--- config.mk ---
export PLATFORM = asap7
export DESIGN_NAME = sysref_lock_ctrl
export DESIGN_NICKNAME = d
export VERILOG_FILES = /design/src/rtl/sysref_lock_ctrl.sv
export SDC_FILE = /design/constraint.sdc
export NUM_CORES = 1
export LEC_CHECK = 0
export BUFFER_PORTS_ARGS = -buffer_cell BUFx2_ASAP7_75t_R
export CAP_MARGIN = 20
export CORE_AREA = 1 1 11.8 12
export CORNER = TC
export CTS_BUF_LIST = BUFx4_ASAP7_75t_R BUFx8_ASAP7_75t_R BUFx16f_ASAP7_75t_R
export CTS_CLUSTER_DIAMETER = 20
export DETAILED_ROUTE_END_ITERATION = 10
export DIE_AREA = 0 0 12.8 13
export GPL_TIMING_DRIVEN = 0
export PLACE_DENSITY = 0.95
export REMOVE_ABC_BUFFERS = 1
export SYNTH_ARGS = -nofsm -noshare
export SYNTH_HDL_FRONTEND = slang
export SYNTH_SLANG_ARGS = --single-unit
--- constraint.sdc ---
# times in ps, capacitances in fF
create_clock -name pl_clk -period 1500 [get_ports pl_clk]
set_input_delay 150 -clock pl_clk [delete_from_list [all_inputs] [get_ports pl_clk]]
set_output_delay 150 -clock pl_clk [all_outputs]
set_load 1 [all_outputs]
--- src/rtl/sysref_lock_ctrl.sv ---
// sysref_lock_ctrl: supervises the PL-captured SYSREF on pl_clk.
// It measures the SYSREF period, declares lock after LOCK_COUNT consecutive
// in-tolerance periods, and issues one SYSREF-aligned sync_pulse per request.
//
// Optional build macro: SYSREF_WATCHDOG_EN. When it is defined, a missing
// SYSREF while LOCKED is flagged on err_lost as soon as cnt reaches
// exp_period+TOL+1. When it is undefined, err_lost is tied to 0.
//
// Ports:
//   pl_clk      PL clock (same clock as the SYSREF capture flop)
//   pl_rst      synchronous, active-high reset
//   sysref_adc  SYSREF, already registered on pl_clk
//   exp_period  expected SYSREF period in pl_clk cycles, sampled on arm
//   arm         one-cycle pulse that starts acquisition
//   disarm      one-cycle pulse that returns to IDLE
//   sync_req    one-cycle pulse that requests one aligned sync_pulse
//   locked      high in LOCKED only
//   sync_pulse  one-cycle strobe in the cycle after a serviced SYSREF edge
//   period_meas last measured period
//   edge_count  SYSREF rising edges seen since arm (wraps)
//   err_period  sticky: period mismatch while LOCKED
//   err_lost    sticky: SYSREF missing while LOCKED (watchdog build only)
module sysref_lock_ctrl #(
   parameter int unsigned PERIOD_W   = 16,
   parameter int unsigned LOCK_COUNT = 4,
   parameter int unsigned TOL        = 1
) (
   input  logic                pl_clk,
   input  logic                pl_rst,
   input  logic                sysref_adc,
   input  logic [PERIOD_W-1:0] exp_period,
   input  logic                arm,
   input  logic                disarm,
   input  logic                sync_req,
   output logic                locked,
   output logic                sync_pulse,
   output logic [PERIOD_W-1:0] period_meas,
   output logic [15:0]         edge_count,
   output logic                err_period,
   output logic                err_lost
);

   localparam int unsigned         MC_W    = 4;
   localparam logic [PERIOD_W-1:0] CNT_MAX = '1;
   localparam logic [PERIOD_W-1:0] TOL_V   = PERIOD_W'(TOL);
   localparam logic [MC_W-1:0]     LOCK_V  = MC_W'(LOCK_COUNT);

   typedef enum logic [1:0] {
      ST_IDLE    = 2'd0,
      ST_ACQUIRE = 2'd1,
      ST_LOCKED  = 2'd2,
      ST_ERROR   = 2'd3
   } state_t;

   state_t state;
   state_t state_nxt;

   logic                sr_d;
   logic [PERIOD_W-1:0] cnt;
   logic [PERIOD_W-1:0] exp_q;
   logic [MC_W-1:0]     match_cnt;
   logic                first;
   logic                pend;

   logic                sr_edge;
   logic [PERIOD_W-1:0] diff;
   logic                in_tol;
   logic                arm_go;
   logic                wd_trip;
   logic                service;

   logic [PERIOD_W-1:0] cnt_nxt;
   logic [PERIOD_W-1:0] exp_nxt;
   logic [MC_W-1:0]     match_cnt_nxt;
   logic                first_nxt;
   logic                pend_nxt;
   logic                sync_pulse_nxt;
   logic                err_period_nxt;
   logic [PERIOD_W-1:0] period_meas_nxt;
   logic [15:0]         edge_count_nxt;

   // Rising edge of the captured SYSREF and the tolerance check on the measurement
   assign sr_edge = sysref_adc & ~sr_d;
   assign diff    = (cnt >= exp_q) ? (cnt - exp_q) : (exp_q - cnt);
   assign in_tol  = (cnt != CNT_MAX) && (diff <= TOL_V);

   // Arm is only honoured from IDLE/ERROR, with a usable period, and loses to disarm
   assign arm_go = arm && !disarm && (exp_period >= PERIOD_W'(2)) &&
                   ((state == ST_IDLE) || (state == ST_ERROR));

`ifdef SYSREF_WATCHDOG_EN
   localparam int unsigned WD_W = PERIOD_W + 2;
   logic [WD_W-1:0] wd_limit;
   logic            err_lost_nxt;

   // Extra bits so exp_period+TOL+1 cannot wrap
   assign wd_limit = WD_W'(exp_q) + WD_W'(TOL) + WD_W'(1);
   assign wd_trip  = (state == ST_LOCKED) && !sr_edge && (WD_W'(cnt) >= wd_limit);
`else
   assign wd_trip  = 1'b0;
   assign err_lost = 1'b0;
`endif

   // A request is serviced on an in-tolerance edge that keeps us LOCKED
   assign service = (state == ST_LOCKED) && (state_nxt == ST_LOCKED) && sr_edge && pend;

   // State register
   always_ff @(posedge pl_clk) begin
      if (pl_rst) begin
         state <= ST_IDLE;
      end else begin
         state <= state_nxt;
      end
   end

   // Next-state logic; disarm overrides everything
   always_comb begin
      state_nxt = state;
      if (disarm) begin
         state_nxt = ST_IDLE;
      end else begin
         case (state)
            ST_IDLE: begin
               if (arm_go) state_nxt = ST_ACQUIRE;
            end
            ST_ACQUIRE: begin
               if (sr_edge && !first && in_tol && ((match_cnt + MC_W'(1)) == LOCK_V))
                  state_nxt = ST_LOCKED;
            end
            ST_LOCKED: begin
               if ((sr_edge && !in_tol) || wd_trip) state_nxt = ST_ERROR;
            end
            ST_ERROR: begin
               if (arm_go) state_nxt = ST_ACQUIRE;
            end
            default: state_nxt = ST_IDLE;
         endcase
      end
   end

   // Output / datapath next values
   always_comb begin
      cnt_nxt         = sr_edge ? PERIOD_W'(1) :
                        ((cnt == CNT_MAX) ? cnt : (cnt + PERIOD_W'(1)));
      exp_nxt         = exp_q;
      match_cnt_nxt   = match_cnt;
      first_nxt       = first;
      pend_nxt        = pend;
      sync_pulse_nxt  = 1'b0;
      err_period_nxt  = err_period;
      period_meas_nxt = period_meas;
      edge_count_nxt  = edge_count;
`ifdef SYSREF_WATCHDOG_EN
      err_lost_nxt    = err_lost;
`endif

      if (sr_edge && (state != ST_IDLE)) begin
         period_meas_nxt = cnt;
         edge_count_nxt  = edge_count + 16'd1;
      end

      if (arm_go) begin
         exp_nxt        = exp_period;
         match_cnt_nxt  = '0;
         first_nxt      = 1'b1;
         edge_count_nxt = '0;
         err_period_nxt = 1'b0;
`ifdef SYSREF_WATCHDOG_EN
         err_lost_nxt   = 1'b0;
`endif
      end

      // First edge after arm only starts timing
      if ((state == ST_ACQUIRE) && sr_edge) begin
         if (first) begin
            first_nxt = 1'b0;
         end else if (in_tol) begin
            match_cnt_nxt = match_cnt + MC_W'(1);
         end else begin
            match_cnt_nxt = '0;
         end
      end

      if ((state == ST_LOCKED) && !disarm && sr_edge && !in_tol) err_period_nxt = 1'b1;
`ifdef SYSREF_WATCHDOG_EN
      if (!disarm && wd_trip) err_lost_nxt = 1'b1;
`endif

      // A request arriving with a serviced edge is kept for the next edge
      if (disarm || ((state == ST_LOCKED) && (state_nxt != ST_LOCKED))) begin
         pend_nxt = 1'b0;
      end else if (service) begin
         pend_nxt       = sync_req;
         sync_pulse_nxt = 1'b1;
      end else if (sync_req) begin
         pend_nxt = 1'b1;
      end
   end

   // Datapath and output registers
   always_ff @(posedge pl_clk) begin
      if (pl_rst) begin
         sr_d        <= 1'b0;
         cnt         <= '0;
         exp_q       <= '0;
         match_cnt   <= '0;
         first       <= 1'b0;
         pend        <= 1'b0;
         locked      <= 1'b0;
         sync_pulse  <= 1'b0;
         period_meas <= '0;
         edge_count  <= '0;
         err_period  <= 1'b0;
`ifdef SYSREF_WATCHDOG_EN
         err_lost    <= 1'b0;
`endif
      end else begin
         sr_d        <= sysref_adc;
         cnt         <= cnt_nxt;
         exp_q       <= exp_nxt;
         match_cnt   <= match_cnt_nxt;
         first       <= first_nxt;
         pend        <= pend_nxt;
         locked      <= (state_nxt == ST_LOCKED);
         sync_pulse  <= sync_pulse_nxt;
         period_meas <= period_meas_nxt;
         edge_count  <= edge_count_nxt;
         err_period  <= err_period_nxt;
`ifdef SYSREF_WATCHDOG_EN
         err_lost    <= err_lost_nxt;
`endif
      end
   end

endmodule

==> results of run 1 <==
[cell type report]
| cell class | count | area (µm²) |
|---|---|---|
| multi-input combinational | 418 | 44.6 |
| fill | 526 | 37.5 |
| sequential | 76 | 22.2 |
| timing repair buffer | 56 | 4.08 |
| inverter | 78 | 3.44 |
| tap | 80 | 2.33 |
| clock buffer | 11 | 1.20 |
| clock inverter | 5 | 0.627 |
| tie | 1 | 0.0437 |
[through the flow]
stage	util [%]	instances
after floorplan	-	573
after CTS	67.7	725
after global placement	66.1	709
after detailed placement	66.1	709
after global routing	67.7	725
final	67.7	725
[worst min path at each step]
stage,slack [ps],depth (start not counted),end,from
finish,58,1,first,first
detailed placement,58,1,first,first
global route,60,1,first,first
CTS,58,1,first,first
floorplan,55,1,first,first
global placement,57,1,first,first
[report_power, final]
group | internal, mW | switching, mW
registers | 0.0614 | 0.00203
clock network | 0.0158 | 0.0222
logic | 0.0196 | 0.0173
[cell families (layout without fill, tap and decap cells)]
kind of cell    after synthesis  count (layout)  synth area share (%)
flops                        76              76                  30.5
xor+xnor                     34              34                  7.57
other cells                   1               1                0.0603
simple gates                229             229                  28.5
compound gates              140             140                  22.5
buf+inv                     105             150                  7.91
fa+ha+maj                    15              15                  2.91
[routing by layer]
layer  wire length (µm)  track usage (%)  vias up
M1                    -                -     2100
M2                  475             21.2     2846
M3                  721             22.5      354
M4                  136             2.75       64
M5                   52             3.44        0
M6                    0                0        0
M7                    0                0        -
[registers in the layout, indices dropped and copies added (netlist names)]
register	cells
locked	1
cnt	16
pend	1
exp_q	16
state	2
err_period	1
match_cnt	4
sync_pulse	1
sr_d	1
first	1
period_meas	16
edge_count	16
[critical path, delay by kind of cell, from the launching register on]
family | cells | cell delay, ps
compound gates | 6 | 296
simple gates | 5 | 169
flops | 1 | 82
fa+ha+maj | 2 | 77
buf+inv | 1 | 34
[placed cells by master, fill, tap and decap left out, drive strengths merged, types with 18 or more instances in the layout]
master / netlist / final
DFFHQN: 76 / 76
NOR2: 19 / 19
OA21: 27 / 27
OR3: 18 / 18
INV: 78 / 82
NAND2: 59 / 59
BUF: 27 / 67
XNOR2: 26 / 26
AO21: 21 / 21
OA211: 41 / 41
AND3: 34 / 34
AND2: 49 / 49
OR2: 31 / 31
==> qor.yml, run 1 <==
crit_top_cell: "AND4x1"
report.power.total_uw: 138
gp_congestion: 0.656
maxCapViolations: 0
final_area_um2: 78.5
syn_avg_cell_area_um2: 0.121
wl_per_cell_um: 1.91
fin_skew_ps: 5.09
synthTopCellsByArea: "DFFHQNx1 31%, NAND2x1 7.1%, OA211x2 6.6%"
cp.arrival_ps: 731
die_y_um: 13
drive_above_1_share_pct: 42.3
final_max_slew_viol_count: 0
reg2reg_from: "cnt[1]"
clk_path_buf_depth: 2
worstSetupPathType: "register to register"
r2r_slack_ps: 822
totalNegativeSetupSlack_ps: 0
r2r_end: "state[1]"
ys_ff_latch: 76
place_ws_ps: 830
cts_resized: 0
portBuffers: 56
clkSinkCount: 76
diodes: 0
drt-pass1-iter-count: 4
insertion_delay_ps: 65
start_util_pct: 62.5
drtIter0Drc: 105
seq_area_frac_synth_pct: 30.5
synth_top_area_share_pct: 30.5
die_area_um2: 166
powerDensity_nw_per_um2: 1760
slowest_stage: "AOI211x1"
grt_max_degree: 42
critical_path.max_stage_delay_ps: 110
hp-class: "register to register"
vdd_drop_max_v: 0.000720
grt-ovfl-total: 0
rows: 40
crit_start: "cnt[1]"
fin_ws_ps: 822
holdWs_ps: 58.2
cts_root_buf: "BUFx4"
placed_cell_area_um2: 76.7
worstPathCellList: "INVx1, FAx1, NAND2x1, MAJx2, AO32x1, AO21x1, AOI211x1, AO211x2, AO21x1, AND4x1, AND4x1, AND4x1, AND2x2, OA21x2"
finalCritPeriodShare_pct: 45.2
crit_path_max_fanout: 19
yosys_warnings: 1
hpwl_um: 1070
end_kind: "register"
rsz0062_at_grt: "no"
holdBufCountCts: 0
max_clock_freq_mhz: 1480
reg2reg_depth: 14
yosys.area.top_type: "DFFHQNx1"
ys.flop_type: "DFFHQNx1"
syn-cell-area_um2: 72.6
cts.clk_slew.worst_paths_ps: 25
ys_types: 41
slew_headroom_pct: 24.1
syn_inst: 600
fp.dieW_um: 12.8
required_ps: 1553
cts_setup_buffers: 0
first_global_vias: 5078
detail-route-antenna-nets: 0
vias: 5364
cts_made_buffers: 9
startpoint_type: "register"
totalWireLength_um: 1390
cts_tree: "done"
synth.top_cells.by_count: "76 x DFFHQNx1, 76 x INVx1, 59 x NAND2x1"
grt_pass1_wl_um: 2250
hold_viol: 0
status: "finished clean"
vias_per_cell: 7.40
period_minus_slack_ps: 678
cp-endpoint: "state[1]"
async_reset_ff_share_pct: 0
cts_max_level: 3
fp.coreArea_um2: 116
io_pins: 58
syn2layout_area_growth_pct: 8.18
worst_pin_slew_ps: 243
setup_viol: 0
nets: 664
grt_usage_pct: 10.3
drc: 0
leakagePower_nw: 74.1
Power figures use the tool's default switching activity.
==> run 2, diff against run 1 <==
--- a/config.mk
+++ b/config.mk
@@ -7,14 +7,14 @@
 export LEC_CHECK = 0
 export BUFFER_PORTS_ARGS = -buffer_cell BUFx2_ASAP7_75t_R
 export CAP_MARGIN = 20
-export CORE_AREA = 1 1 11.8 12
+export CORE_AREA = 1 1 12.7 12.9
 export CORNER = TC
 export CTS_BUF_LIST = BUFx4_ASAP7_75t_R BUFx8_ASAP7_75t_R BUFx16f_ASAP7_75t_R
 export CTS_CLUSTER_DIAMETER = 20
 export DETAILED_ROUTE_END_ITERATION = 10
-export DIE_AREA = 0 0 12.8 13
+export DIE_AREA = 0 0 13.7 13.9
 export GPL_TIMING_DRIVEN = 0
-export PLACE_DENSITY = 0.95
+export PLACE_DENSITY = 0.87
 export REMOVE_ABC_BUFFERS = 1
 export SYNTH_ARGS = -nofsm -noshare
 export SYNTH_HDL_FRONTEND = slang
==> constraint.sdc (replaced) <==
# times in ps, capacitances in fF
create_clock -name pl_clk -period 610 [get_ports pl_clk]
set_input_delay 61 -clock pl_clk [delete_from_list [all_inputs] [get_ports pl_clk]]
set_output_delay 61 -clock pl_clk [all_outputs]
set_load 1 [all_outputs]
==> qor.yml, run 2 (same netlist as run 1, synthesis figures left out) <==
vias_per_cell: 7.24
die_area_um2: 190
switching_share_pct: 31.0
reg2reg_depth: 14
insertion_delay_ps: 68
wl_per_cell_um: 1.91
cts_tree: "done"
end_kind: "register"
startpoint_type: "register"
drive_above_1_share_pct: 42.5
worstPathCellList: "INVx1, FAx1, INVx1, AO221x1, AO32x1, AO21x1, AO221x1, OA21x2, AOI22x1, AND4x1, AND4x1, AND4x1, AND2x2, OA21x2"
die_y_um: 13.9
grt_pass1_wl_um: 2260
fp.coreArea_um2: 135
p_comb_share_pct: 25.8
power_switching_uw: 110
wl_m3_um: 711
portBuffers: 56
crit_path_max_fanout: 11
vias: 5310
cts_resized: 0
fin_skew_ps: 5.23
period_minus_slack_ps: 600
drtIter0Drc: 156
setup_viol: 0
totalNegativeSetupSlack_ps: 0
crit_top_cell: "AND4x1"
final_max_slew_viol_count: 0
r2r_slack_ps: 10
leakagePower_nw: 75.1
hold_viol: 0
syn2layout_area_growth_pct: 9.36
start_util_pct: 53.6
placed_cells: 715
grt-ovfl-total: 0
route.m4.wl_um: 122
clkSinkCount: 76
min_path_cells: 2
dr.max_layer_used: "M5"
critical_path.max_stage_delay_ps: 83
fin_cells: 733
wl_m2_um: 491
worst_pin_slew_ps: 238
rsz0062_at_grt: "no"
required_ps: 666
io_pins: 58
diodes: 0
totalWireLength_um: 1400
cts_made_buffers: 9
internal-power_uw: 244
post-route-util_pct: 58.6
power.share.clock_pct: 30.0
layout_common_cells: "76 x INVx1, 76 x DFFHQNx1, 59 x NAND2x1"
slowest_stage: "DFFHQNx1"
gp_congestion: 0.642
grt_max_degree: 42
finalCritPeriodShare_pct: 98.3
first_global_vias: 5149
seq_power_share_pct: 44.2
cts.clk_slew.worst_paths_ps: 28
slew_headroom_pct: 25.7
worstSetupPathType: "register to register"
nets: 666
maxCapViolations: 0
hpwl_um: 1090
cts_root_buf: "BUFx4"
cts_max_level: 3
drc: 0
cp.arrival_ps: 655
grt_usage_pct: 9.04
clk_path_buf_depth: 2
detail-route-antenna-nets: 0
drt-pass1-iter-count: 4
hp-class: "input pin to register"
status: "finished clean"
powerDensity_nw_per_um2: 4450
max_clock_freq_mhz: 1670
vdd_drop_max_v: 0.00126
rows: 43
fp.dieW_um: 13.7
==> run 2: repair_timing <==
action,CTS,global route
hold buffers,0,0
setup endpoints to repair,10,0
setup buffers,2,0
==> run 2: power by group through the flow <==
stage / sequential, mW / combinational (mW) / clock, mW
6_report: 0.156 / 0.0912 / 0.106
4_1_cts: 0.156 / 0.0903 / 0.107
3_3_place_gp: 0.162 / 0.0883 / 0
2_1_floorplan: 0.162 / 0.0776 / 0
3_5_place_dp: 0.162 / 0.0894 / 0
5_1_grt: 0.156 / 0.0947 / 0.111
==> run 2: cell type report <==
type | instances | area [µm²]
sequential | 76 | 22.2
fill | 675 | 56.0
clock buffer | 10 | 1.24
inverter | 78 | 3.44
tap | 86 | 2.51
clock inverter | 6 | 1.04
tie | 1 | 0.0437
multi-input combinational | 418 | 44.6
timing repair buffer | 58 | 4.32
==> run 2: path summary, 6_finish.rpt <==
| path | startpoint | end |
|---|---|---|
| setup reg to reg | cnt[1] | state[1] |
| hold / removal | pl_rst | first |
| setup / recovery | cnt[1] | state[1] |
| hold reg to reg | first | first |
==> run 2: layer usage <==
metal  global-route usage [%]  up-vias
M5                       4.58        0
M3                       19.2      308
M4                       2.40       77
M7                          0        -
M2                       17.8     2822
M1                          -     2103
M6                          0        0
==> run 2: per-stage QoR <==
stage | area [µm²] | worst slack (ps) | total power, mW | hold WS (ps)
after global placement | 76.9 | -49.9 | 0.250 | 57.4
after CTS | 79.4 | 22.9 | 0.353 | 7.37
after detailed placement | 76.9 | -50.6 | 0.252 | 57.5
after floorplan | 70.3 | 5.46 | 0.239 | 55.1
final | 79.4 | 10.4 | 0.353 | 8.74
after global routing | 79.4 | 1.16 | 0.362 | 4.13
==> run 2: critical path: cells and delay by family (launching register included) <==
kind                       cells  cell delay, ps
AOI/OAI and AO/OA              7             250
and+or+nand+nor                4             152
DFF                            1              83
buffers and inverters          2              51
adders and majority gates      1              45
==> run 3, diff against run 2 <==
--- a/config.mk
+++ b/config.mk
@@ -11,11 +11,13 @@
 export CORNER = TC
 export CTS_BUF_LIST = BUFx4_ASAP7_75t_R BUFx8_ASAP7_75t_R BUFx16f_ASAP7_75t_R
 export CTS_CLUSTER_DIAMETER = 20
+export CTS_CLUSTER_SIZE = 12
 export DETAILED_ROUTE_END_ITERATION = 10
 export DIE_AREA = 0 0 13.7 13.9
 export GPL_TIMING_DRIVEN = 0
 export PLACE_DENSITY = 0.87
 export REMOVE_ABC_BUFFERS = 1
+export SETUP_SLACK_MARGIN = 20.0
 export SYNTH_ARGS = -nofsm -noshare
 export SYNTH_HDL_FRONTEND = slang
 export SYNTH_SLANG_ARGS = --single-unit
==> qor.yml, run 3 (same netlist as run 1, synthesis figures left out) <==
rsz0062_at_grt: "no"
grt_pass1_wl_um: 2260
place_ws_ps: -50.6
start_util_pct: 53.6
clkSinkCount: 76
die_area_um2: 190
wl_per_cell_um: 1.91
die_y_um: 13.9
cp.arrival_ps: 626
cts_max_level: 3
hp-class: "input pin to register"
grt_max_degree: 42
clk_path_buf_depth: 2
diodes: 0
syn2layout_area_growth_pct: 9.40
maxCapViolations: 0
status: "finished clean"
hpwl_um: 1090
seq_power_share_pct: 44.2
slowest_stage: "DFFHQNx2"
hold_viol: 0
first_global_vias: 5149
setup_viol: 0
worstSetupPathType: "register to register"
drtIter0Drc: 155
register_area_um2: 22.2
internal-power_uw: 244
switching_share_pct: 31.0
multiInputGateArea_um2: 44.6
cts.clk_slew.worst_paths_ps: 27
powerDensity_nw_per_um2: 4450
gp_congestion: 0.642
worstPathCellList: "INVx1, FAx1, INVx1, AO221x1, AO32x1, AO21x1, AO221x2, OA21x2, AOI22x1, AND4x1, AND4x1, AND4x1, AND2x2, OA21x2"
nets: 666
fillers: 672
power_switching_uw: 109
totalNegativeSetupSlack_ps: 0
crit_path_max_fanout: 11
crit_top_cell: "AND4x1"
worst_pin_slew_ps: 240
insertion_delay_ps: 68
grt-ovfl-total: 0
fp.dieW_um: 13.7
required_ps: 666
max_clock_freq_mhz: 1750
startpoint_type: "register"
mostFrequentLayoutCell: "INVx1"
power.share.clock_pct: 30.0
grt_usage_pct: 9.04
p_comb_share_pct: 25.8
post-route-util_pct: 58.6
layout_common_cells: "76 x INVx1, 75 x DFFHQNx1, 59 x NAND2x1"
cts_made_buffers: 9
io_pins: 58
critical_path.max_stage_delay_ps: 77
cts_root_buf: "BUFx4"
drive_above_1_share_pct: 42.8
fin_skew_ps: 4.98
totalWireLength_um: 1400
slew_headroom_pct: 24.9
rows: 43
period_minus_slack_ps: 570
drc: 0
fp.coreArea_um2: 135
vias: 5343
report.power.total_uw: 353
drt-pass1-iter-count: 4
end_kind: "register"
cp_num_buf_inv: 2
final_max_slew_viol_count: 0
portBuffers: 56
finalCritPeriodShare_pct: 93.4
leakagePower_nw: 75.2
vdd_drop_max_v: 0.00126
fin_ws_ps: 40.2
detail-route-antenna-nets: 0
cts_tree: "done"
critical_path.top_delay_family: "compound AO/OA/AOI/OAI gates"
vias_per_cell: 7.29
==> run 3: changes by cell type in the layout (fill, tap and decap cells not counted) <==
cell / before / now
AO221x1: 8 / 7
DFFHQNx1: 76 / 75
DFFHQNx2: 0 / 1
AO221x2: 0 / 1
==> run 3: worst reg2reg max path, stage by stage (launching register included) <==
cell      delay, ps
DFFHQNx2         77
INVx1            30
FAx1             44
INVx1            16
AO221x1          34
AO32x1           43
AO21x1           35
AO221x2          54
OA21x2           36
AOI22x1          15
AND4x1           31
AND4x1           38
AND4x1           52
AND2x2           33
OA21x2           22
==> run 3: path summary, 6_finish.rpt <==
kind | start | endpoint | slack (ps) | depth (start not counted)
setup reg to reg | cnt[1] | state[1] | 40 | 14
hold reg to reg | first | first | 57 | 1
setup / recovery | cnt[1] | state[1] | 40 | 14
hold / removal | pl_rst | first | 8 | 2
==> run 3: what timing repair did <==
| action | CTS | global route |
|---|---|---|
| hold buffers | 0 | 0 |
| endpoints found under the setup margin | 10 | 8 |
| pin swaps | 1 | 0 |
| cloned | 0 | 0 |
| setup buffers | 2 | 0 |
| resized for setup | 0 | 2 |
==> run 3: routing by layer <==
layer / GRT usage, % / wire (µm) / vias up
M4: 2.40 / 125 / 74
M7: 0 / 0 / -
M6: 0 / 0 / 0
M2: 17.8 / 488 / 2827
M5: 4.58 / 77 / 0
M1: - / - / 2103
M3: 19.2 / 710 / 339
==> run 3: area by class of cell <==
| cell class | count | share of cell area [%] |
|---|---|---|
| inverter | 78 | 4.33 |
| sequential | 76 | 27.9 |
| timing repair buffer | 58 | 5.44 |
| multi-input combinational | 418 | 56.2 |
| clock buffer | 10 | 1.56 |
| tie | 1 | 0.0551 |
| tap | 86 | 3.16 |
| clock inverter | 6 | 1.30 |
==> run 3: stage by stage <==
stage                     instance area (µm²)  hold WS [ps]  cells
after floorplan                          70.3          55.1    573
after global placement                   76.9          57.4    715
after detailed placement                 76.9          57.5    715
after CTS                                79.4          7.37    733
after global routing                     79.4          4.19    733
final                                    79.4          8.33    733
==> run 3: power by group through the flow <==
stage | sequential, mW | clock (mW) | combinational, mW
floorplan | 0.162 | 0 | 0.0776
global placement | 0.162 | 0 | 0.0883
detailed placement | 0.162 | 0 | 0.0894
CTS | 0.156 | 0.107 | 0.0903
global route | 0.156 | 0.111 | 0.0947
finish | 0.156 | 0.106 | 0.0912
